$ cat config.mk
export PLATFORM = asap7
export DESIGN_NAME = snake_move_ctrl_flat
export DESIGN_NICKNAME = d
export VERILOG_FILES = /design/src/rtl/snake_pkg.sv /design/src/rtl/snake_move_ctrl_if.sv /design/src/rtl/snake_next_head.sv /design/src/rtl/snake_move_ctrl.sv /design/src/flat_wrapper.sv
export SDC_FILE = /design/constraint.sdc
export NUM_CORES = 1
export LEC_CHECK = 0
export BUFFER_PORTS_ARGS = -buffer_cell BUFx2_ASAP7_75t_R
export CAP_MARGIN = 0
export CELL_PAD_IN_SITES_DETAIL_PLACEMENT = 1
export CELL_PAD_IN_SITES_GLOBAL_PLACEMENT = 1
export CORE_MARGIN = 1.2
export CORE_UTILIZATION = 45
export CORNER = BC
export CTS_CLUSTER_DIAMETER = 50
export CTS_CLUSTER_SIZE = 24
export DETAILED_ROUTE_END_ITERATION = 8
export GPL_ROUTABILITY_DRIVEN = 0
export PLACE_DENSITY = 0.92
export SETUP_SLACK_MARGIN = 5.0
export SYNTH_ARGS = -nofsm -noshare
export SYNTH_HDL_FRONTEND = slang
export SYNTH_HIERARCHICAL = 1
export SYNTH_MINIMUM_KEEP_SIZE = 0
export SYNTH_SLANG_ARGS = --single-unit
export TNS_END_PERCENT = 1
$ cat constraint.sdc
# times in ps, capacitances in fF
create_clock -name clk -period 1020 [get_ports clk]
set_input_delay 102 -clock clk [delete_from_list [all_inputs] [get_ports clk]]
set_output_delay 102 -clock clk [all_outputs]
set_load 1 [all_outputs]
$ cat src/rtl/snake_pkg.sv
// Shared constants, direction encoding and FSM states for the snake movement controller.
package snake_pkg;

  localparam int W       = 11;
  localparam int MAX_LEN = 26;

  localparam logic [W-1:0] X_MAX  = 11'd630;
  localparam logic [W-1:0] Y_MAX  = 11'd470;
  localparam logic [W-1:0] INIT_X = 11'd320;
  localparam logic [W-1:0] INIT_Y = 11'd240;

  typedef enum logic [1:0] {
    DIR_UP    = 2'd0,
    DIR_RIGHT = 2'd1,
    DIR_DOWN  = 2'd2,
    DIR_LEFT  = 2'd3
  } dir_t;

  typedef enum logic [2:0] {
    S_INIT   = 3'd0,
    S_IDLE   = 3'd1,
    S_CALC   = 3'd2,
    S_UPDATE = 3'd3,
    S_SCAN   = 3'd4,
    S_DRAIN  = 3'd5,
    S_DONE   = 3'd6
  } state_t;

  // Opposite directions differ only in the upper encoding bit.
  function automatic logic is_reverse(input dir_t a, input dir_t b);
    return ((a ^ b) == 2'b10);
  endfunction

endpackage

$ cat src/rtl/snake_move_ctrl_if.sv
// Body-stack port bundle: strobes and new head position out, tail readout back in.
interface snake_move_ctrl_if;
  import snake_pkg::*;

  logic         stk_push;
  logic         stk_pop;
  logic         stk_obtener;
  logic [W-1:0] stk_pos_x;
  logic [W-1:0] stk_pos_y;
  logic [W-1:0] stk_tail_x;
  logic [W-1:0] stk_tail_y;

  modport master (
    output stk_push, stk_pop, stk_obtener, stk_pos_x, stk_pos_y,
    input  stk_tail_x, stk_tail_y
  );

  modport slave (
    input  stk_push, stk_pop, stk_obtener, stk_pos_x, stk_pos_y,
    output stk_tail_x, stk_tail_y
  );
endinterface

$ cat src/rtl/snake_next_head.sv
// Combinational next-head computation with reversal filtering.
// SNAKE_WRAP_WALLS_EN: wrap the head to the opposite edge instead of flagging a field exit.
module snake_next_head
  import snake_pkg::*;
#(
  parameter logic [W-1:0] STEP = 11'd10
) (
  input  logic [W-1:0] head_x,
  input  logic [W-1:0] head_y,
  input  dir_t         cur_dir,
  input  dir_t         req_dir,
  output logic [W-1:0] next_x,
  output logic [W-1:0] next_y,
  output dir_t         new_dir,
  output logic         out_of_field
);

  logic [W:0] sum_x_s;
  logic [W:0] sum_y_s;
  logic       under_x_s;
  logic       under_y_s;
  logic       over_x_s;
  logic       over_y_s;

  // Pick the effective direction, step one cell in W+1 bits, classify the result.
  always_comb begin
    new_dir = is_reverse(req_dir, cur_dir) ? cur_dir : req_dir;
    sum_x_s = {1'b0, head_x};
    sum_y_s = {1'b0, head_y};
    case (new_dir)
      DIR_UP:    sum_y_s = {1'b0, head_y} - {1'b0, STEP};
      DIR_RIGHT: sum_x_s = {1'b0, head_x} + {1'b0, STEP};
      DIR_DOWN:  sum_y_s = {1'b0, head_y} + {1'b0, STEP};
      DIR_LEFT:  sum_x_s = {1'b0, head_x} - {1'b0, STEP};
      default: begin
        sum_x_s = {1'b0, head_x};
        sum_y_s = {1'b0, head_y};
      end
    endcase
    // A borrow past zero leaves the extra top bit set.
    under_x_s = sum_x_s[W];
    under_y_s = sum_y_s[W];
    over_x_s  = !sum_x_s[W] && (sum_x_s > {1'b0, X_MAX});
    over_y_s  = !sum_y_s[W] && (sum_y_s > {1'b0, Y_MAX});
`ifdef SNAKE_WRAP_WALLS_EN
    if (under_x_s)     next_x = X_MAX;
    else if (over_x_s) next_x = {W{1'b0}};
    else               next_x = sum_x_s[W-1:0];
    if (under_y_s)     next_y = Y_MAX;
    else if (over_y_s) next_y = {W{1'b0}};
    else               next_y = sum_y_s[W-1:0];
    out_of_field = 1'b0;
`else
    next_x       = sum_x_s[W-1:0];
    next_y       = sum_y_s[W-1:0];
    out_of_field = under_x_s | over_x_s | under_y_s | over_y_s;
`endif
  end

endmodule

$ cat src/rtl/snake_move_ctrl.sv
// Game-tick sequencer: moves or grows the snake through the body stack, then scans
// every stack slot for self-collision.
module snake_move_ctrl
  import snake_pkg::*;
(
  input  logic              clk,
  input  logic              reset,
  input  logic              tick,
  input  logic [1:0]        dir,
  input  logic              food_hit,
  snake_move_ctrl_if.master stk,
  output logic [W-1:0]      head_x,
  output logic [W-1:0]      head_y,
  output logic [5:0]        len,
  output logic              busy,
  output logic              frame_done,
  output logic              game_over
);

  localparam logic [W-1:0] STEP      = 11'd10;
  localparam logic [4:0]   LAST_K    = 5'(MAX_LEN - 1);
  localparam logic [5:0]   MAX_LEN_L = 6'(MAX_LEN);

  state_t       state_r;
  logic [W-1:0] head_x_r;
  logic [W-1:0] head_y_r;
  dir_t         cur_dir_r;
  dir_t         req_dir_r;
  logic         food_r;
  logic [5:0]   len_r;
  logic         game_over_r;
  logic         busy_r;
  logic         frame_done_r;
  logic         push_r;
  logic         pop_r;
  logic         obt_r;
  logic [W-1:0] pos_x_r;
  logic [W-1:0] pos_y_r;
  logic [4:0]   k_r;
  logic [4:0]   cmp_k_r;
  logic         cmp_valid_r;

  logic [W-1:0] nh_x_s;
  logic [W-1:0] nh_y_s;
  dir_t         nh_dir_s;
  logic         nh_oof_s;
  logic         hit_s;

  snake_next_head #(
    .STEP(STEP)
  ) u_next_head (
    .head_x      (head_x_r),
    .head_y      (head_y_r),
    .cur_dir     (cur_dir_r),
    .req_dir     (req_dir_r),
    .next_x      (nh_x_s),
    .next_y      (nh_y_s),
    .new_dir     (nh_dir_s),
    .out_of_field(nh_oof_s)
  );

  // Readout for slot cmp_k_r arrives now; slot len-1 is the head itself.
  always_comb begin
    hit_s = 1'b0;
    if (cmp_valid_r && (({1'b0, cmp_k_r} + 6'd1) < len_r) &&
        (stk.stk_tail_x == head_x_r) && (stk.stk_tail_y == head_y_r)) begin
      hit_s = 1'b1;
    end else begin
      hit_s = 1'b0;
    end
  end

  // Step sequencer with registered strobes and status.
  always_ff @(posedge clk) begin
    if (reset) begin
      state_r      <= S_INIT;
      head_x_r     <= INIT_X;
      head_y_r     <= INIT_Y;
      cur_dir_r    <= DIR_RIGHT;
      req_dir_r    <= DIR_RIGHT;
      food_r       <= 1'b0;
      len_r        <= 6'd0;
      game_over_r  <= 1'b0;
      busy_r       <= 1'b1;
      frame_done_r <= 1'b0;
      push_r       <= 1'b0;
      pop_r        <= 1'b0;
      obt_r        <= 1'b0;
      pos_x_r      <= {W{1'b0}};
      pos_y_r      <= {W{1'b0}};
      k_r          <= 5'd0;
      cmp_k_r      <= 5'd0;
      cmp_valid_r  <= 1'b0;
    end else begin
      push_r       <= 1'b0;
      pop_r        <= 1'b0;
      obt_r        <= 1'b0;
      frame_done_r <= 1'b0;
      case (state_r)
        S_INIT: begin
          push_r  <= 1'b1;
          pos_x_r <= INIT_X;
          pos_y_r <= INIT_Y;
          len_r   <= 6'd1;
          busy_r  <= 1'b0;
          state_r <= S_IDLE;
        end
        S_IDLE: begin
          if (tick && !game_over_r) begin
            req_dir_r <= dir_t'(dir);
            food_r    <= food_hit;
            busy_r    <= 1'b1;
            state_r   <= S_CALC;
          end
        end
        S_CALC: begin
          cur_dir_r <= nh_dir_s;
          if (nh_oof_s) begin
            game_over_r  <= 1'b1;
            frame_done_r <= 1'b1;
            state_r      <= S_DONE;
          end else begin
            head_x_r <= nh_x_s;
            head_y_r <= nh_y_s;
            pos_x_r  <= nh_x_s;
            pos_y_r  <= nh_y_s;
            // A full body cannot grow, so food there just moves.
            if (food_r && (len_r < MAX_LEN_L)) begin
              push_r <= 1'b1;
              len_r  <= len_r + 6'd1;
            end else begin
              pop_r  <= 1'b1;
            end
            state_r <= S_UPDATE;
          end
        end
        S_UPDATE: begin
          obt_r       <= 1'b1;
          k_r         <= 5'd0;
          cmp_valid_r <= 1'b0;
          state_r     <= S_SCAN;
        end
        S_SCAN: begin
          cmp_valid_r <= 1'b1;
          cmp_k_r     <= k_r;
          if (k_r == LAST_K) begin
            state_r <= S_DRAIN;
          end else begin
            obt_r <= 1'b1;
            k_r   <= k_r + 5'd1;
          end
        end
        S_DRAIN: begin
          cmp_valid_r  <= 1'b0;
          frame_done_r <= 1'b1;
          state_r      <= S_DONE;
        end
        S_DONE: begin
          busy_r  <= 1'b0;
          state_r <= S_IDLE;
        end
        default: begin
          busy_r  <= 1'b1;
          state_r <= S_INIT;
        end
      endcase
      if (hit_s) begin
        game_over_r <= 1'b1;
      end
    end
  end

  assign stk.stk_push    = push_r;
  assign stk.stk_pop     = pop_r;
  assign stk.stk_obtener = obt_r;
  assign stk.stk_pos_x   = pos_x_r;
  assign stk.stk_pos_y   = pos_y_r;
  assign head_x          = head_x_r;
  assign head_y          = head_y_r;
  assign len             = len_r;
  assign busy            = busy_r;
  assign frame_done      = frame_done_r;
  assign game_over       = game_over_r;

endmodule
$ cat src/flat_wrapper.sv
// flat-port wrapper written by rule: the top's interface ports become plain ports
module snake_move_ctrl_flat import snake_pkg::*;
  (clk, reset, tick, dir, food_hit, head_x, head_y, len, busy, frame_done, game_over, stk_stk_push, stk_stk_pop, stk_stk_obtener, stk_stk_pos_x, stk_stk_pos_y, stk_stk_tail_x, stk_stk_tail_y);
  snake_move_ctrl_if stk_i ();
  input  logic clk;
  input  logic reset;
  input  logic tick;
  input  logic [1:0] dir;
  input  logic food_hit;
  output logic [W-1:0] head_x;
  output logic [W-1:0] head_y;
  output logic [5:0] len;
  output logic busy;
  output logic frame_done;
  output logic game_over;
  output wire logic [$bits(stk_i.stk_push)-1:0] stk_stk_push;
  output wire logic [$bits(stk_i.stk_pop)-1:0] stk_stk_pop;
  output wire logic [$bits(stk_i.stk_obtener)-1:0] stk_stk_obtener;
  output wire logic [$bits(stk_i.stk_pos_x)-1:0] stk_stk_pos_x;
  output wire logic [$bits(stk_i.stk_pos_y)-1:0] stk_stk_pos_y;
  input wire logic [$bits(stk_i.stk_tail_x)-1:0] stk_stk_tail_x;
  input wire logic [$bits(stk_i.stk_tail_y)-1:0] stk_stk_tail_y;
  assign stk_stk_push = stk_i.stk_push;
  assign stk_stk_pop = stk_i.stk_pop;
  assign stk_stk_obtener = stk_i.stk_obtener;
  assign stk_stk_pos_x = stk_i.stk_pos_x;
  assign stk_stk_pos_y = stk_i.stk_pos_y;
  assign stk_i.stk_tail_x = stk_stk_tail_x;
  assign stk_i.stk_tail_y = stk_stk_tail_y;
  snake_move_ctrl u_core (.clk(clk), .reset(reset), .tick(tick), .dir(dir), .food_hit(food_hit), .stk(stk_i), .head_x(head_x), .head_y(head_y), .len(len), .busy(busy), .frame_done(frame_done), .game_over(game_over));
endmodule
$ cat asap7_excerpts/config.mk
# Excerpt of asap7/config.mk
# A value set with ?= is a default, which the design's own settings replace.
export DONT_USE_CELLS          = *x1p*_ASAP7* *xp*_ASAP7*
export DONT_USE_CELLS          += SDF* ICG*
export MIN_ROUTING_LAYER       ?= M2
export MIN_CLK_ROUTING_LAYER   ?= M4
export MAX_ROUTING_LAYER       ?= M7
$ cat asap7_excerpts/tech.lef
# Excerpt of asap7/lef/asap7_tech_1x_201209.lef
LAYER M1
  TYPE ROUTING ;
  DIRECTION VERTICAL ;
  PITCH 0.036 ;
  WIDTH 0.018 ;
END M1
LAYER M2
  TYPE ROUTING ;
  DIRECTION HORIZONTAL ;
  WIDTH 0.018 ;
  PITCH 0.045 0.036 ;
END M2
LAYER M3
  TYPE ROUTING ;
  DIRECTION VERTICAL ;
  PITCH 0.036 ;
  WIDTH 0.018 ;
END M3
LAYER M4
  TYPE ROUTING ;
  DIRECTION HORIZONTAL ;
  PITCH 0.048 ;
  WIDTH 0.024 ;
END M4
LAYER M5
  TYPE ROUTING ;
  DIRECTION VERTICAL ;
  PITCH 0.048 ;
  WIDTH 0.024 ;
END M5
LAYER M6
  TYPE ROUTING ;
  DIRECTION HORIZONTAL ;
  PITCH 0.064 ;
  WIDTH 0.032 ;
END M6
LAYER M7
  TYPE ROUTING ;
  DIRECTION VERTICAL ;
  PITCH 0.064 ;
  WIDTH 0.032 ;
  TYPE ROUTING ;
  DIRECTION VERTICAL ;
END M7
# Excerpt of asap7/lef/asap7sc7p5t_28_R_1x_220121a.lef
SITE asap7sc7p5t
  CLASS CORE ;
  SIZE 0.054 BY 0.270 ;
END asap7sc7p5t
$ cat asap7_excerpts/setRC.tcl
# Excerpt of asap7/setRC.tcl
# kohm/um and fF/um, for estimates until the routed wires are extracted.
set_layer_rc -layer M2 -resistance 4.62311E-02 -capacitance 1.84542E-01
set_layer_rc -layer M3 -resistance 3.63251E-02 -capacitance 1.53955E-01
set_layer_rc -layer M4 -resistance 2.03083E-02 -capacitance 1.89434E-01
set_layer_rc -layer M5 -resistance 1.93005E-02 -capacitance 1.71593E-01
set_layer_rc -layer M6 -resistance 1.18619E-02 -capacitance 1.76146E-01
set_layer_rc -layer M7 -resistance 1.25311E-02 -capacitance 1.47030E-01
set_wire_rc -signal -resistance 3.23151E-02 -capacitance 1.73323E-01
set_wire_rc -clock -resistance 5.13971E-02 -capacitance 1.44549E-01
$ cat asap7_excerpts/cells.lib
/* An excerpt, not the whole library; the values are those that the flow read. It holds, for a
   selection of cell families, the type with the most total area after synthesis of run 1. Some
   cells of the worst setup path after synthesis of run 1 are included. Some of that path's arcs
   have their delay table, with only the index points near the path's slews and loads. Of an arc's
   conditions, only those that set its delay on the path are kept. Further tables are examples, with
   their first few index points only. Units and nominal conditions, the same in each file, are given
   once. Everything else is left out. */
/* asap7/lib/NLDM/asap7sc7p5t_INVBUF_RVT_FF_nldm_220122.lib.gz */
library (asap7sc7p5t_INVBUF_RVT_FF_nldm_211120) {
  delay_model : table_lookup;
  capacitive_load_unit (1,ff);
  leakage_power_unit : "1pW";
  time_unit : "1ps";
  voltage_unit : "1V";
  input_threshold_pct_fall : 50;
  input_threshold_pct_rise : 50;
  nom_temperature : 0;
  nom_voltage : 0.77;
  output_threshold_pct_fall : 50;
  output_threshold_pct_rise : 50;
  slew_lower_threshold_pct_fall : 10;
  slew_lower_threshold_pct_rise : 10;
  slew_upper_threshold_pct_fall : 90;
  slew_upper_threshold_pct_rise : 90;
  operating_conditions (PVT_0P77V_0C) {
    process : 1;
    temperature : 0;
    voltage : 0.77;
  }
  lu_table_template (delay_template_7x7_x1) {
    variable_1 : input_net_transition;
    variable_2 : total_output_net_capacitance;
  }
  cell (BUFx6f_ASAP7_75t_R) {
    area : 0.1458;
    pin (Y) {
      direction : output;
      function : "A";
      max_capacitance : 184.32;
      timing () {
        related_pin : "A";
        timing_sense : positive_unate;
        timing_type : combinational;
        cell_fall (delay_template_7x7_x1) {
          index_1 ("5, 10, 20, 40");
          index_2 ("2.88, 5.76, 11.52");
          values ( \
            "11.6621, 13.293, 16.0337", \
            "13.3651, 14.9841, 17.745", \
            "16.4406, 18.0847, 20.795", \
            "20.8547, 22.59, 25.426" \
          );
        }
      }
    }
    pin (A) {
      direction : input;
      capacitance : 1.33316;
    }
  }
  cell (INVx1_ASAP7_75t_R) {
    area : 0.04374;
    leakage_power () {
      value : 32.6162;
    }
    pin (Y) {
      direction : output;
      function : "!A";
      max_capacitance : 46.08;
      timing () {
        related_pin : "A";
        timing_sense : negative_unate;
        timing_type : combinational;
        cell_fall (delay_template_7x7_x1) {
          index_1 ("10, 20, 40");
          index_2 ("1.44, 2.88, 5.76");
          values ( \
            "7.93671, 11.3697, 17.9746", \
            "10.1602, 14.3589, 21.2492", \
            "13.0167, 18.6943, 27.2499" \
          );
        }
      }
    }
    pin (A) {
      direction : input;
      capacitance : 0.683716;
    }
  }
}
/* asap7/lib/NLDM/asap7sc7p5t_OA_RVT_FF_nldm_211120.lib.gz */
library (asap7sc7p5t_OA_RVT_FF_nldm_211120) {
  lu_table_template (delay_template_7x7_x1) {
    variable_1 : input_net_transition;
    variable_2 : total_output_net_capacitance;
  }
  power_lut_template (power_template_7x7_x1) {
    variable_1 : input_transition_time;
    variable_2 : total_output_net_capacitance;
  }
  cell (OA211x2_ASAP7_75t_R) {
    area : 0.11664;
    leakage_power () {
      value : 109.87;
    }
    pin (Y) {
      direction : output;
      function : "(A1 * B * C) + (A2 * B * C)";
      max_capacitance : 92.16;
      timing () {
        related_pin : "C";
        timing_sense : positive_unate;
        timing_type : combinational;
        when : "(A1 * A2 * B)";
        cell_fall (delay_template_7x7_x1) {
          index_1 ("5, 10");
          index_2 ("1.44, 2.88, 5.76");
          values ( \
            "27.1437, 30.0481, 34.6625", \
            "28.6706, 31.5883, 36.2155" \
          );
        }
      }
      internal_power () {
        related_pin : "C";
        when : "(!A1 * A2 * B)";
        rise_power (power_template_7x7_x1) {
          index_1 ("5, 10");
          index_2 ("1.44, 2.88");
          values ( \
            "0.241871, 0.248194", \
            "0.239628, 0.245737" \
          );
        }
      }
    }
    pin (A1) {
      direction : input;
      capacitance : 0.541166;
    }
    pin (A2) {
      direction : input;
      capacitance : 0.570419;
    }
    pin (B) {
      direction : input;
      capacitance : 0.437017;
    }
    pin (C) {
      direction : input;
      capacitance : 0.447261;
    }
  }
}
/* asap7/lib/NLDM/asap7sc7p5t_SIMPLE_RVT_FF_nldm_211120.lib.gz */
library (asap7sc7p5t_SIMPLE_RVT_FF_nldm_250407) {
  lu_table_template (delay_template_7x7) {
    variable_1 : input_net_transition;
    variable_2 : total_output_net_capacitance;
  }
  cell (OR2x2_ASAP7_75t_R) {
    area : 0.08748;
    pin (Y) {
      direction : output;
      function : "(A) + (B)";
      max_capacitance : 92.16;
      timing () {
        related_pin : "B";
        timing_sense : positive_unate;
        timing_type : combinational;
        cell_fall (delay_template_7x7) {
          index_1 ("5, 10, 20");
          index_2 ("1.44, 2.88");
          values ( \
            "16.225, 18.6723", \
            "17.7157, 20.1673", \
            "20.7449, 23.1828" \
          );
        }
      }
    }
    pin (A) {
      direction : input;
      capacitance : 0.574119;
    }
    pin (B) {
      direction : input;
      capacitance : 0.572042;
    }
  }
  cell (XNOR2x2_ASAP7_75t_R) {
    area : 0.16038;
    cell_leakage_power : 154.365;
    leakage_power () {
      value : 154.365;
    }
    pin (Y) {
      direction : output;
      function : "(A * B) + (!A * !B)";
      max_capacitance : 92.16;
    }
    pin (A) {
      direction : input;
      capacitance : 1.08224;
    }
    pin (B) {
      direction : input;
      capacitance : 1.01434;
    }
  }
}
/* asap7/lib/NLDM/asap7sc7p5t_SEQ_RVT_FF_nldm_220123.lib */
library (asap7sc7p5t_SEQ_RVT_FF_nldm_220123) {
  power_lut_template (passive_power_template_7x1) {
    variable_1 : input_transition_time;
  }
  cell (DFFHQNx1_ASAP7_75t_R) {
    area : 0.2916;
    leakage_power () {
      value : 150.698;
    }
    pin (QN) {
      direction : output;
      function : "IQN";
      max_capacitance : 46.08;
    }
    pin (CLK) {
      direction : input;
      capacitance : 0.52201;
      internal_power () {
        when : "(!D * !QN)";
        fall_power (passive_power_template_7x1) {
          index_1 ("5, 10");
          values ( \
            "0.729938, 0.724046" \
          );
        }
      }
    }
    pin (D) {
      direction : input;
      capacitance : 0.62135;
    }
    ff (IQN,IQNN) {
      clocked_on : "CLK";
      next_state : "!D";
    }
  }
}
; ---- After elaboration in Yosys (flattened, before gate mapping)
; Index checks and enable logic that the tools add are counted.
[classes]
add_sub_neg = 7
n_mul = 0
div_mod_pow = 0
magnitude_cmp = 4
eq_ne = 18
shift = 0
muxes = 31
bitwise = 7
n_reduce_logical = 29
[ops]
columns = operator, n
row1 = $pmux W12 S2, 2
row2 = $pmux W11 S2, 2
row3 = $add A11 B4 Y12 const B, 2
row4 = $sub A11 B4 Y12 const B, 2
row5 = $eq A11 B11 Y1, 2
row6 = $mux W11, 2
row7 = $pmux W3 S6, 1
row8 = $reduce_and A2 Y1, 7
row9 = $gt A12 B10 Y1 const B, 1
row10 = $gt A12 B9 Y1 const B, 1
row11 = $mux W6, 2
row12 = $pmux W6 S2, 1
row13 = $mux W1, 10
row14 = $pmux W5 S2, 1
row15 = $reduce_bool A2 Y1, 5
row16 = $eq A3 B3 Y1 const B, 3
row17 = $mux W3, 3
row18 = $pmux W1 S2, 4
row19 = $logic_and A1 B1 Y1, 7
row20 = $add A5 B1 Y6 const B, 1
row21 = $add A6 B1 Y6 const B, 1
row22 = $eq A2 B2 Y1 const B, 3
row23 = $eq A3 B2 Y1 const B, 2
row24 = $lt A6 B5 Y1 const B, 1
row25 = other kinds (20), 30
[totals]
register_bits = 75
latchBits = 0
ram_bits = 0
rom_bits = 0
inputBits = 28
output_inout_bits = 56
elab_cells = 114
n_memories = 0

; ---- Depth between registers and ports, before layout
; Gate-level depths: netlist of run 1.
[depth]
word_depth = 13
ltp_mapped = 22
mapped_depth_nobuf = 19

; ---- Hierarchy
; The synthesis of run 1 kept the hierarchy.
[by_module_without_submodules]
columns = mod, instances, cells_per_inst, area_each_um2, seq_area_each_um2
row1 = snake_move_ctrl, 1, 413, 53.232, 21.870
row2 = snake_next_head, 1, 176, 19.144, 0.000

; ---- Worst setup path after synthesis of run 1
; Ideal clock, no wire load.
[synth_timing]
path_kind = register to register
from = register u_core.cur_dir_r[0]
to = register u_core.head_x_r[7] (netlist: u_core/head_x[7])
setup_time_ps = 10.2
t_arrival_ps = 480.0
required_time_ps = 1009.8
slack_ps = 529.9
path_stages_with_launch = 22
path_buffers = 3
period_less_slack_ps = 490.1
path_cell_list = DFFHQNx1 > INVx1 > BUFx6f > NAND2x1 > OAI21x1 > NAND2x2 > INVx2 > FAx1 > INVx1 > OR4x1 > OA211x2 > OA211x2 > XNOR2x2 > NAND2x1 > XNOR2x2 > OA31x2 > OR4x1 > OR3x1 > BUFx2 > BUFx2 > OR2x2 > OA211x2
[synth_via]
elab_chain_len = 12
elab_cells_between_ends = 20
classes_between = order compare (2) / eq/ne (4) / mux (3) / bitwise (5) / reduce/logical (6)
[synth_rtl]
columns = item, line_no
row1 = from (decl), snake_move_ctrl.sv:27  ; dir_t cur_dir_r;
row2 = from (signal assigned), snake_move_ctrl.sv:117  ; cur_dir_r <= nh_dir_s;
row3 = $xor A2 B2 Y2, snake_pkg.sv:31  ; return ((a ^ b) == 2'b10);
row4 = $eq A2 B2 Y1, snake_pkg.sv:31
row5 = $mux W2 *, snake_next_head.sv:27  ; new_dir = is_reverse(req_dir, cur_dir) ? cur_dir : req_dir;
row6 = $eq A2 B2 Y1 / $eq A2 B1 Y1 (equally long branches), snake_next_head.sv:30  ; case (new_dir)
row7 = $pmux W12 S2 *, snake_next_head.sv:30
row8 = named net u_core.nh_x_s[7], snake_move_ctrl.sv:43  ; logic [W-1:0] nh_x_s;
row9 = $gt A12 B10 Y1 *, snake_next_head.sv:43  ; over_x_s = !sum_x_s[W] && (sum_x_s > {1'b0, X_MAX});
row10 = $logic_and A1 B1 Y1 *, snake_next_head.sv:43
row11 = $or A1 B1 Y1 * (3 in a row), snake_next_head.sv:56  ; out_of_field = under_x_s | over_x_s | under_y_s | over_y_s;
row12 = named net u_core.nh_oof_s, snake_move_ctrl.sv:46  ; logic nh_oof_s;
row13 = $not A1 Y1 (no source line) *, -
row14 = $reduce_and A2 Y1 (no source line) *, -
row15 = to (signal assigned), snake_move_ctrl.sv:123  ; head_x_r <= nh_x_s;
row16 = to (decl), snake_move_ctrl.sv:25  ; logic [W-1:0] head_x_r;
; The timed path passes the listed nets; every way through them passes the cells marked *.
; A chain may end at the register's enable or synchronous reset.

; ---- Worst setup path after layout of run 1
[layout_timing]
from = register u_core.req_dir_r[0]
to = register u_core.len_r[3] (netlist: u_core/len[3])
[layout_via]
elab_chain_len = 12
elab_cells_between_ends = 20
classes_between = order compare (2) / eq/ne (5) / mux (3) / bitwise (4) / reduce/logical (6)
[layout_rtl]
columns = item, line_no
row1 = from (decl), snake_move_ctrl.sv:28  ; dir_t req_dir_r;
row2 = from (signal assigned), snake_move_ctrl.sv:110  ; req_dir_r <= dir_t'(dir);
row3 = $xor A2 B2 Y2, snake_pkg.sv:31
row4 = $eq A2 B2 Y1, snake_pkg.sv:31
row5 = $mux W2 *, snake_next_head.sv:27
row6 = $eq A2 B2 Y1 / $eq A2 B1 Y1 (equally long branches), snake_next_head.sv:30
row7 = $pmux W12 S2 *, snake_next_head.sv:30
row8 = named net u_core.nh_x_s[7], snake_move_ctrl.sv:43
row9 = $gt A12 B10 Y1 *, snake_next_head.sv:43
row10 = $logic_and A1 B1 Y1 *, snake_next_head.sv:43
row11 = $or A1 B1 Y1 * (3 in a row), snake_next_head.sv:56
row12 = named net u_core.nh_oof_s, snake_move_ctrl.sv:46
row13 = $ne A2 B2 Y1 (no source line) *, -
row14 = $reduce_and A3 Y1 (no source line) *, -
row15 = to (signal assigned), snake_move_ctrl.sv:130  ; len_r <= len_r + 6'd1;
row16 = to (decl), snake_move_ctrl.sv:30  ; logic [5:0] len_r;
; Marked as above.

; ---- Cells and area after synthesis of run 1, for the excerpt's cell types
[synth_cells_by_type]
columns = cell, n, total_area_um2
row1 = DFFHQNx1, 75, 21.870
row2 = OA211x2, 42, 4.899
row3 = XNOR2x2, 27, 4.330
row4 = INVx1, 90, 3.937
row5 = OR2x2, 33, 2.887
row6 = BUFx6f, 3, 0.437
row7 = other types (40), 319, 34.015
row8 = total, 589, 72.375

; ---- Slew, load and delay along the worst setup path after synthesis of run 1
; Ideal clock, no wire load.
[synth_path_start]
path_kind = register to register
launch_clk_at_ps = 0.0
[synth_arcs]
columns = cell, arc, edge_in_out, input_slew_ps, fanout, output_load_fF, arc_delay_ps
row1 = DFFHQNx1, CLK to QN, rise to rise, 0.0, 1, 0.68, 32.0
row2 = INVx1, A to Y, rise to fall, 12.4, 2, 1.96, 9.8
row3 = BUFx6f, A to Y, fall to fall, 12.5, 6, 6.23, 16.0
row4 = NAND2x1, A to Y, fall to rise, 8.8, 2, 2.01, 12.6
row5 = OAI21x1, B to Y, rise to fall, 17.4, 9, 7.37, 23.6
row6 = NAND2x2, B to Y, fall to rise, 37.7, 6, 5.32, 21.4
row7 = INVx2, A to Y, rise to fall, 25.5, 6, 5.06, 14.2
row8 = FAx1, CI to CON, fall to rise, 17.8, 2, 1.76, 22.9
row9 = INVx1, A to Y, rise to fall, 39.6, 5, 4.52, 23.5
row10 = OR4x1, C to Y, fall to fall, 30.0, 1, 0.44, 28.0
row11 = OA211x2, C to Y, fall to fall, 8.7, 1, 0.44, 26.3
row12 = OA211x2, C to Y, fall to fall, 8.7, 4, 3.25, 31.8
row13 = XNOR2x2, B to Y, fall to fall, 15.8, 1, 1.08, 20.2
row14 = NAND2x1, B to Y, fall to rise, 7.9, 1, 1.01, 8.0
row15 = XNOR2x2, B to Y, rise to fall, 15.2, 3, 2.80, 29.2
row16 = OA31x2, A1 to Y, fall to fall, 12.0, 1, 0.61, 17.0
row17 = OR4x1, C to Y, fall to fall, 7.5, 5, 3.50, 34.7
row18 = OR3x1, B to Y, fall to fall, 23.6, 1, 0.58, 22.6
row19 = BUFx2, A to Y, fall to fall, 8.1, 10, 5.84, 20.5
row20 = BUFx2, A to Y, fall to fall, 17.5, 10, 5.71, 23.3
row21 = OR2x2, B to Y, fall to fall, 17.3, 1, 0.43, 18.2
row22 = OA211x2, B to Y, fall to fall, 5.7, 1, 0.62, 24.1
[synth_capture]
t_arrival_ps = 480.0
required_time_ps = 1009.8
slack_ps = 529.9

==> results of run 1 <==
-- report_power, final --
part,internal (mW),leakage (nW),switching (mW)
combinational,0.149,42.2,0.180
sequential,0.159,11.9,0.0242
clock,0.0588,2.05,0.0409
total,0.367,56.1,0.245
-- Yosys cell counts (5+ instances only) --
cell,number
DFFHQNx1,75
OR3x1,26
XOR2x2,7
OR2x2,33
AND3x1,18
INVx1,90
XNOR2x2,27
NOR2x1,22
AOI22x1,17
OA21x2,28
OR4x1,17
OAI21x1,7
AO21x1,27
OA211x2,42
AND4x1,9
BUFx2,32
AND2x2,11
AOI21x1,10
NOR3x1,5
AOI211x1,5
NAND2x1,27
-- area by class of cell --
type	count	share of cell area (%)
multi-input combinational	382	53.7
clock inverter	1	0.0907
tap	92	3.34
clock buffer	14	2.81
inverter	94	5.28
sequential	75	27.2
timing repair buffer	83	7.53
-- critical path: cells and delay by family (launching register included) --
family | cells | cell delay [ps]
AO/OA/AOI/OAI | 6 | 214
XOR/XNOR | 2 | 54
adder cells (fa/ha/maj) | 1 | 27
buffers and inverters | 3 | 126
flip-flops | 1 | 43
AND/OR/NAND/NOR | 5 | 157
-- cell families after synthesis --
| family | after synthesis |
|---|---|
| compound gates | 161 |
| xor+xnor | 36 |
| fa+ha+maj | 2 |
| buf+inv | 132 |
| flops | 75 |
| simple gates | 183 |
-- final timing paths --
kind,end,cells after the start,from
worst max-delay path,u_core/len[3],17,u_core/req_dir_r[0]
worst min-delay path,u_core/stk.stk_pos_x[1],3,u_core/stk.stk_pos_x[1]
worst max register to register,u_core/len[3],17,u_core/req_dir_r[0]
worst min register to register,u_core/stk.stk_pos_x[1],3,u_core/stk.stk_pos_x[1]
-- metrics by stage --
step	setup WS, ps	instance area (µm²)
after detailed placement	388	78.0
after global routing	356	80.4
after global placement	400	78.0
final	369	80.4
after CTS	387	80.4
after floorplan	530	72.4
-- layer usage --
| metal | GRT usage [%] | wire [µm] | up-vias |
|---|---|---|---|
| M3 | 17.8 | 819 | 363 |
| M5 | 3.00 | 65 | 0 |
| M7 | 0 | 0 | - |
| M1 | - | - | 2130 |
| M6 | 0 | 0 | 0 |
| M4 | 2.11 | 160 | 61 |
| M2 | 21.4 | 681 | 3013 |
-- state kept, by name (all words and copies together), names as in the netlist, 2 cells and up --
register	cells
u_core/state_r	3
u_core/cmp_k_r	5
u_core/cur_dir_r	2
u_core/stk.stk_pos_x	11
u_core/len	6
u_core/head_y	11
u_core/stk.stk_pos_y	11
u_core/k_r	5
u_core/head_x	11
u_core/req_dir_r	2
==> reports/summary.txt, run 1 <==
Slew at the pin closest to its max-slew limit = 234 ps
Tightest Hold Check Type = flip-flop to flip-flop
Remaining Overflow, GRT = 0
Total half-perimeter wirelength after legalization and detailed placement = 1340 µm
Highest cell delay on the worst timing path = 80 ps
Predominant post-synthesis flop cell = DFFHQNx1
Type of the worst setup path = flip-flop to flip-flop
Crit path top cell by count = OR4x1
Area contributors post-synth = DFFHQNx1 (30%), OA211x2 (6.8%), XNOR2x2 (6.0%), INVx1 (5.4%), OR2x2 (4.0%)
Part of the Yosys area used for sequential elements = 30.2%
Total area of multi-input combinational cells = 43.2 µm²
Worst path required time = 1067 ps
Pins Over Slew Limit = 0
Main combinational cell family by area after synthesis = compound AO/OA/AOI/OAI gates
Total number of nets in the final design = 675
Gates resized, CTS repair = 0
Mean post-synth cell area = 0.123 µm²
Total number of placement rows = 46
Number of nets with antenna violations after detailed routing = 0
Synthesis warning total = 34
Final-layout worst hold slack = 45.9 ps
Maximum achievable frequency = 1.54 GHz
Post-Syn Area = 72.4 µm²
Fraction of registers with async set/reset = 0%
Largest net degree at the start of global routing = 37
Number of maximum-capacitance violations = 0
FF+latch area = 21.9 µm²
Placeable core area = 157 µm²
Final Cycle Share = 63.8%
Total power of the final layout = 0.613 mW
First-pass GRT wire length = 2680 µm
Minimum clock period = 651 ps
Adder and majority cell fraction of the synthesized area = 0.564%
Utilization after layout = 51.2%
Setup skew after layout = 3.55 ps
TritonCTS clock tree = done
Effective utilization at floorplan = 46.1%
Die height = 15.1 µm
Max-slew headroom = 26.8%
Outcome = complete, no violations
Worst setup EP type = flip-flop
Largest area contributor in the synthesized netlist = DFFHQNx1
Diodes inserted = 0
Minimum setup slack among reg-to-reg paths = 369 ps
DR DRC count = 0
Launching element type of the critical path = flip-flop
Count of state elements after synthesis = 75
Detailed-router iteration count before antenna repair = 4
Synthesized netlist cell count = 589
Share of final-layout standard cells stronger than drive strength 1 = 41.1%
Hold-fix buffers, CTS = 0
Critical-path maximum fanout = 34
Vias = 5567
Synth-to-layout area growth = 11.1%
Standard cell with the maximum stage delay on the critical path = INVx1
Unique cell type count in the Yosys netlist = 46
Most frequent standard cell in the layout excluding fill and tap cells = INVx1
Setup Viol. Count Final = 0
Post-synthesis share of cell area spent on and, or, nand and nor gates = 24.2%
DRT Wirelength = 1730 µm
Synthesized-area fraction occupied by xor and xnor cells = 8.02%
RSZ-0062 raised after global routing = false
Data arrival, critical path = 698 ps
Final TNS setup = 0 ps
Most frequent cells in the layout = INVx1 (90), BUFx2 (83), DFFHQNx1 (75), OA211x2 (42), OR2x2 (33)
Clock transition at the register clock pins on the worst setup and hold paths after CTS = 19 ps
Initial DRC count = 135
Detailed-route vias per instance = 7.51
DIE AREA = 227 µm²
Number of standard cells in the final layout excluding fillers = 741
Largest voltage drop on the vdd net = 1780 µV
Synthesized netlist net count = 619
Instance count after placement with tap cells included = 726
Cell at the root of the clock tree = BUFx4
Power density relative to cell area = 7620 nW/µm²
Maximum buffer depth of the clock tree = 2
Total of buffers placed on input and output ports = 83
Num ports = 84
H-tree levels = 3
Count of filler cells inserted in the layout = 1085
WL/cell = 2.33 µm
Clock insertion delay at the later pin of the skew report = 48 ps
Compound-gate portion of the synthesized area = 27.0%
Reported leakage power = 56.1 nW
Post CTS Setup Buffer Count = 0
Fraction of synthesized cell area taken by the top area cell type = 30.2%
Total global routing track utilization = 9.14%
Number of failing hold endpoints at the final stage = 0
Number of clock buffers inserted by TritonCTS = 9
Horizontal die dimension = 15.1 µm
Sinks on the clock net = 75
Cells along the critical path = INVx1 -> NAND2x2 -> INVx2 -> FAx1 -> INVx1 -> OR4x1 -> OA211x2 -> OA211x2 -> XNOR2x2 -> NAND2x1 -> XNOR2x2 -> OA31x2 -> OR4x1 -> AO21x1 -> AO21x2 -> OR4x1 -> AO21x2
Vias in the first global route = 5193
(Power assumes the default switching activity.)
==> run 2, diff against run 1 <==
--- a/config.mk
+++ b/config.mk
@@ -10,13 +10,13 @@
 export CELL_PAD_IN_SITES_DETAIL_PLACEMENT = 1
 export CELL_PAD_IN_SITES_GLOBAL_PLACEMENT = 1
 export CORE_MARGIN = 1.2
-export CORE_UTILIZATION = 45
+export CORE_UTILIZATION = 41
 export CORNER = BC
 export CTS_CLUSTER_DIAMETER = 50
 export CTS_CLUSTER_SIZE = 24
 export DETAILED_ROUTE_END_ITERATION = 8
 export GPL_ROUTABILITY_DRIVEN = 0
-export PLACE_DENSITY = 0.92
+export PLACE_DENSITY = 0.89
 export SETUP_SLACK_MARGIN = 5.0
 export SYNTH_ARGS = -nofsm -noshare
 export SYNTH_HDL_FRONTEND = slang
==> constraint.sdc (replaced) <==
# times in ps, capacitances in fF
create_clock -name clk -period 540 [get_ports clk]
set_input_delay 54 -clock clk [delete_from_list [all_inputs] [get_ports clk]]
set_output_delay 54 -clock clk [all_outputs]
set_load 1 [all_outputs]
==> run 2 against run 1 <==
Against the previous run: flip-flop and latch count unchanged; first-iteration DRC count up 38%; combinational power up 92%; worst setup slack worse by 350 ps; count of clock-buffer cells in the layout down 1; register-to-register slack worse by 350 ps; sequential power up 89%; via count up 1.3%; wire length up 4.6%; critical endpoint is now u_core/head_y[8]; largest cell class unchanged.
==> reports/summary.txt, run 2 (synthesized netlist as in run 1, its figures left out) <==
Most frequent cells in the layout = INVx1 (90), BUFx2 (83), DFFHQNx1 (75), OA211x2 (42), OR2x2 (33)
Reg-to-Reg Start = u_core/cur_dir_r[1]
Largest voltage drop on the vdd net = 4050 µV
Tightest Hold Check Type = input pin to flip-flop
Final Cycle Share = 96.5%
Total half-perimeter wirelength after legalization and detailed placement = 1390 µm
Horizontal die dimension = 15.7 µm
DIE AREA = 246 µm²
Worst path required time = 580 ps
Placeable core area = 171 µm²
Die height = 15.7 µm
Vias in the first global route = 5363
Instance count after placement with tap cells included = 737
Minimum clock period = 521 ps
Pins Over Slew Limit = 0
Maximum buffer depth of the clock tree = 2
Utilization after layout = 47.3%
Diodes inserted = 0
H-tree levels = 3
Detailed-route vias per instance = 7.49
Critical Path Source = u_core/cur_dir_r[1]
DR DRC count = 0
Data arrival, critical path = 561 ps
Power density relative to cell area = 14400 nW/µm²
Hold-fix buffers, CTS = 0
Number of failing hold endpoints at the final stage = 0
Total of buffers placed on input and output ports = 83
Reported leakage power = 57.0 nW
Detailed-router iteration count before antenna repair = 4
Total global routing track utilization = 8.83%
Effective utilization at floorplan = 42.2%
Slew at the pin closest to its max-slew limit = 176 ps
Most frequent standard cell in the layout excluding fill and tap cells = INVx1
Post CTS Setup Buffer Count = 0
DRT Wirelength = 1810 µm
Initial DRC count = 186
Number of clock buffers inserted by TritonCTS = 9
Outcome = complete, no violations
TritonCTS clock tree = done
Clock transition at the register clock pins on the worst setup and hold paths after CTS = 21 ps
HP Start = dir[1]
Remaining Overflow, GRT = 0
Number of standard cells in the final layout excluding fillers = 753
Final TNS setup = 0 ps
Setup Viol. Count Final = 0
First-pass GRT wire length = 2780 µm
Max-slew headroom = 45.1%
Launching element type of the critical path = flip-flop
WL/cell = 2.40 µm
Total number of nets in the final design = 682
Setup skew after layout = 4.32 ps
Worst setup EP type = flip-flop
Number of maximum-capacitance violations = 0
Number of nets with antenna violations after detailed routing = 0
Total number of placement rows = 48
Largest net degree at the start of global routing = 37
Count of filler cells inserted in the layout = 1134
RSZ-0062 raised after global routing = false
Synth-to-layout area growth = 12.2%
Critical-path maximum fanout = 33
Sinks on the clock net = 75
Maximum achievable frequency = 1.92 GHz
Total power of the final layout = 1.17 mW
Type of the worst setup path = flip-flop to flip-flop
Num ports = 84
Cell at the root of the clock tree = BUFx4
Vias = 5637
Clock insertion delay at the later pin of the skew report = 49 ps
Share of final-layout standard cells stronger than drive strength 1 = 42.0%
-- run 2: changes by cell type in the layout (fill, tap and decap cells not counted), sizes merged --
cell  delta
INV      +2
BUF      +6
-- run 2: metal layers --
metal / routed length [µm] / track usage, % / vias up
M2: 682 / 19.7 / 3045
M7: 0 / 0 / -
M3: 874 / 18.1 / 373
M5: 79 / 2.91 / 0
M1: - / - / 2147
M4: 168 / 1.98 / 72
M6: 0 / 0 / 0
-- run 2: final timing paths --
kind                             endpoint  slack (ps)  depth (start not counted)
hold / removal        u_core/req_dir_r[1]          25                          2
setup / recovery         u_core/head_y[8]          19                         19
setup reg to reg         u_core/head_y[8]          19                         19
hold reg to reg   u_core/stk.stk_pos_y[9]          46                          3
-- run 2: where the power goes --
group / total (mW) / switching [mW] / internal, mW
Combinational: 0.635 / 0.352 / 0.283
Clock: 0.191 / 0.0821 / 0.109
Sequential: 0.346 / 0.0453 / 0.301
-- run 2: critical path: stages (launching register included) --
cell	delay (ps)
DFFHQNx1	39
INVx1	15
NAND2x1	16
OAI21x1	27
NAND2x2	24
INVx2	16
FAx1	25
INVx1	25
OR4x1	30
OA211x2	27
OA211x2	33
OA21x2	17
OR3x1	21
AO21x1	16
AO221x1	25
OR4x1	38
INVx1	16
AND3x1	20
BUFx3	37
OA211x2	31
-- run 2: stage by stage --
step                      worst slack (ps)  hold WS (ps)  cell area [µm²]
after floorplan                       49.9          45.9             72.4
after global placement                19.6          45.4             78.8
after detailed placement              6.06          46.1             78.8
after CTS                             28.1          24.2             81.2
after global routing                  6.17          22.0             81.2
final                                 19.0          24.9             81.2
-- run 2: cell type report --
type	instances	area, µm²	share of cell area (%)
inverter	94	4.24	5.23
multi-input combinational	382	43.2	53.2
clock buffer	13	2.14	2.64
sequential	75	21.9	26.9
clock inverter	3	0.248	0.305
tap	96	2.80	3.45
timing repair buffer	90	6.66	8.21
-- run 2: repair_timing --
action	in CTS	in global routing
setup endpoints to repair	1	0
endpoints found under the hold margin	0	0
gates resized for setup	1	0
==> run 3, diff against run 2 <==
--- a/config.mk
+++ b/config.mk
@@ -5,6 +5,7 @@
 export SDC_FILE = /design/constraint.sdc
 export NUM_CORES = 1
 export LEC_CHECK = 0
+export ABC_AREA = 1
 export BUFFER_PORTS_ARGS = -buffer_cell BUFx2_ASAP7_75t_R
 export CAP_MARGIN = 0
 export CELL_PAD_IN_SITES_DETAIL_PLACEMENT = 1
==> run 3 against run 2 <==
Against the previous run: hold slack got worse by 6.4 ps; clock skew fell by 1.4 ps; combinational power rose by 14%; total power rose by 8.2%; sequential power fell by 2%; global-route usage fell by 0.34 points; first-iteration DRC count fell by 32%; register-to-register slack improved by 15 ps; largest power group unchanged.
==> reports/summary.txt, run 3 <==
Pins Over Slew Limit = 0
Number of clock buffers inserted by TritonCTS = 9
Reported leakage power = 58.5 nW
DIE AREA = 267 µm²
Clock insertion delay at the later pin of the skew report = 48 ps
Tightest Hold Check Type = input pin to flip-flop
Part of the Yosys area used for sequential elements = 27.5%
Post-Syn Area = 79.6 µm²
Num ports = 84
Effective utilization at floorplan = 41.7%
Largest voltage drop on the vdd net = 3790 µV
RSZ-0062 raised after global routing = false
Unique cell type count in the Yosys netlist = 38
Launching element type of the critical path = flip-flop
Setup Viol. Count Final = 0
Detailed-route vias per instance = 6.85
Sinks on the clock net = 75
Area contributors post-synth = DFFHQNx1 (27%), AOI21x1 (11%), AO21x1 (7.7%), INVx1 (6.6%), NOR2x1 (6.5%)
Worst slack at placement = 43.7 ps
Number of nets with antenna violations after detailed routing = 0
Vias in the first global route = 5716
Power density relative to cell area = 14200 nW/µm²
Final Cycle Share = 93.8%
Data arrival, critical path = 541 ps
Hold-fix buffers, CTS = 0
Critical-path maximum fanout = 17
Count of filler cells inserted in the layout = 1332
Remaining Overflow, GRT = 0
Number of failing hold endpoints at the final stage = 0
Post CTS Setup Buffer Count = 0
Cell at the root of the clock tree = BUFx4
Setup skew after layout = 2.91 ps
First-pass GRT wire length = 2870 µm
Initial DRC count = 126
Die height = 16.3 µm
Outcome = complete, no violations
Total area of multi-input combinational cells = 49.5 µm²
Minimum clock period = 506 ps
Slew at the pin closest to its max-slew limit = 248 ps
Placeable core area = 191 µm²
Main combinational cell family by area after synthesis = compound AO/OA/AOI/OAI gates
Fraction of synthesized cell area taken by the top area cell type = 27.5%
Cells along the critical path = INVx1 -> XOR2x1 -> NAND2x2 -> AOI21x1 -> BUFx3 -> NAND2x1 -> AOI21x1 -> NAND2x1 -> NOR2x1 -> OAI21x1 -> NAND2x1 -> INVx1 -> NAND2x1 -> AOI21x1 -> NAND3x1 -> NOR2x1 -> NAND2x1 -> INVx1 -> AND3x1 -> BUFx3 -> NAND2x1 -> AOI21x1
FF+latch area = 21.9 µm²
DR DRC count = 0
Total number of placement rows = 51
Fin area = 89.4 µm²
Standard cell with the maximum stage delay on the critical path = INVx1
Synthesized netlist net count = 722
Total half-perimeter wirelength after legalization and detailed placement = 1500 µm
Most frequent standard cell in the layout excluding fill and tap cells = INVx1
Maximum achievable frequency = 1.97 GHz
Synth-to-layout area growth = 12.3%
Number of maximum-capacitance violations = 0
Mean post-synth cell area = 0.115 µm²
Post-synthesis share of cell area spent on and, or, nand and nor gates = 23.9%
Total of buffers placed on input and output ports = 83
Leading cell types by count after synthesis = INVx1 (120), AOI21x1 (78), DFFHQNx1 (75), AO21x1 (70), NOR2x1 (59)
Compound-gate portion of the synthesized area = 29.9%
HP Start = food_hit
Final worst setup slack = 33.6 ps
Vias = 5949
Synthesized-area fraction occupied by xor and xnor cells = 7.93%
WL/cell = 2.14 µm
Highest cell delay on the worst timing path = 51 ps
Gates resized, CTS repair = 0
Clock transition at the register clock pins on the worst setup and hold paths after CTS = 20 ps
DRT Wirelength = 1860 µm
Share of final-layout standard cells stronger than drive strength 1 = 28.8%
Worst path required time = 575 ps
Synthesis warning total = 34
Type of the worst setup path = flip-flop to flip-flop
Critical Path Source = u_core/req_dir_r[0]
Placed cell area = 86.7 µm²
Detailed-router iteration count before antenna repair = 2
Diodes inserted = 0
Total global routing track utilization = 8.49%
Most frequent cells in the layout = INVx1 (120), BUFx2 (83), AOI21x1 (78), DFFHQNx1 (75), AO21x1 (70)
Crit path top cell by count = NAND2x1
Synthesized netlist cell count = 692
Largest net degree at the start of global routing = 49
TritonCTS clock tree = done
Number of standard cells in the final layout excluding fillers = 869
Horizontal die dimension = 16.3 µm
Worst setup EP type = flip-flop
Total number of nets in the final design = 792
Largest area contributor in the synthesized netlist = DFFHQNx1
Most used standard cell by instance count after synthesis = INVx1
Fraction of registers with async set/reset = 0%
Count of state elements after synthesis = 75
Max-slew headroom = 22.5%
Final TNS setup = 0 ps
Predominant post-synthesis flop cell = DFFHQNx1
Reg-to-Reg Start = u_core/req_dir_r[0]
Instance count after placement with tap cells included = 853
Maximum buffer depth of the clock tree = 2
Adder and majority cell fraction of the synthesized area = 0.513%
Total power of the final layout = 1.27 mW
H-tree levels = 3
==> run 3: cell types whose count changed in the layout (fill, tap and decap cells not counted), sizes merged, moves of 19 or more <==
cell / delta
AOI21: +68
AO21: +43
NOR2: +37
INV: +33
OA211: -33
NAND2: +31
OR2: -28
XOR2: +24
OR3: -23
XNOR2: -21
OAI21: +19
==> run 3: routing by layer <==
metal	wire [µm]	part of all wire, %	GRT usage [%]	up-vias
M7	0	0	0	-
M6	0	0	0	0
M5	94	5.1	3.01	2
M4	117	6.3	1.77	88
M3	900	48	17.1	280
M2	748	40	19.3	3219
M1	-	-	-	2360
==> run 3: cell families (layout without fill, tap and decap cells) <==
kind of cell    count (synthesis)  count (layout)
flops                          75              75
simple gates                  195             195
xor+xnor                       39              39
fa+ha+maj                       2               2
buf+inv                       158             233
compound gates                223             223
==> run 3: worst max-delay path, delay by kind of cell (launching register included) <==
family | cells | cell delay [ps]
xor+xnor | 1 | 30
compound gates | 5 | 66
simple gates | 11 | 195
flops | 1 | 38
buf+inv | 5 | 151
==> run 3: path summary, 6_finish.rpt <==
| kind | depth (start not counted) | slack, ps | endpoint |
|---|---|---|---|
| setup / recovery | 22 | 34 | u_core/stk.stk_pos_x[2] |
| hold / removal | 2 | 19 | u_core/food_r |
| setup reg to reg | 22 | 34 | u_core/stk.stk_pos_x[2] |
| hold reg to reg | 2 | 45 | u_core/k_r[3] |
==> run 3: power breakdown <==
part           leakage [nW]  total (mW)  switching, mW  internal, mW
sequential             12.0       0.339         0.0463         0.293
clock                  2.41       0.209         0.0802         0.128
combinational          44.1       0.721          0.440         0.281
total                  58.5        1.27          0.566         0.703
==> run 3: final cells by class <==
class	count	share of cell area [%]
clock inverter	2	0.196
sequential	75	24.5
clock buffer	14	2.79
timing repair buffer	89	7.36
multi-input combinational	459	55.4
inverter	128	6.46
tap	102	3.33
==> run 3: stage by stage <==
stage               hold WS (ps)  util (%)
global route                16.7      46.8
detailed placement          44.6      45.4
floorplan                   42.3         -
CTS                         18.2      46.8
finish                      18.5      46.8
global placement            43.4      45.4
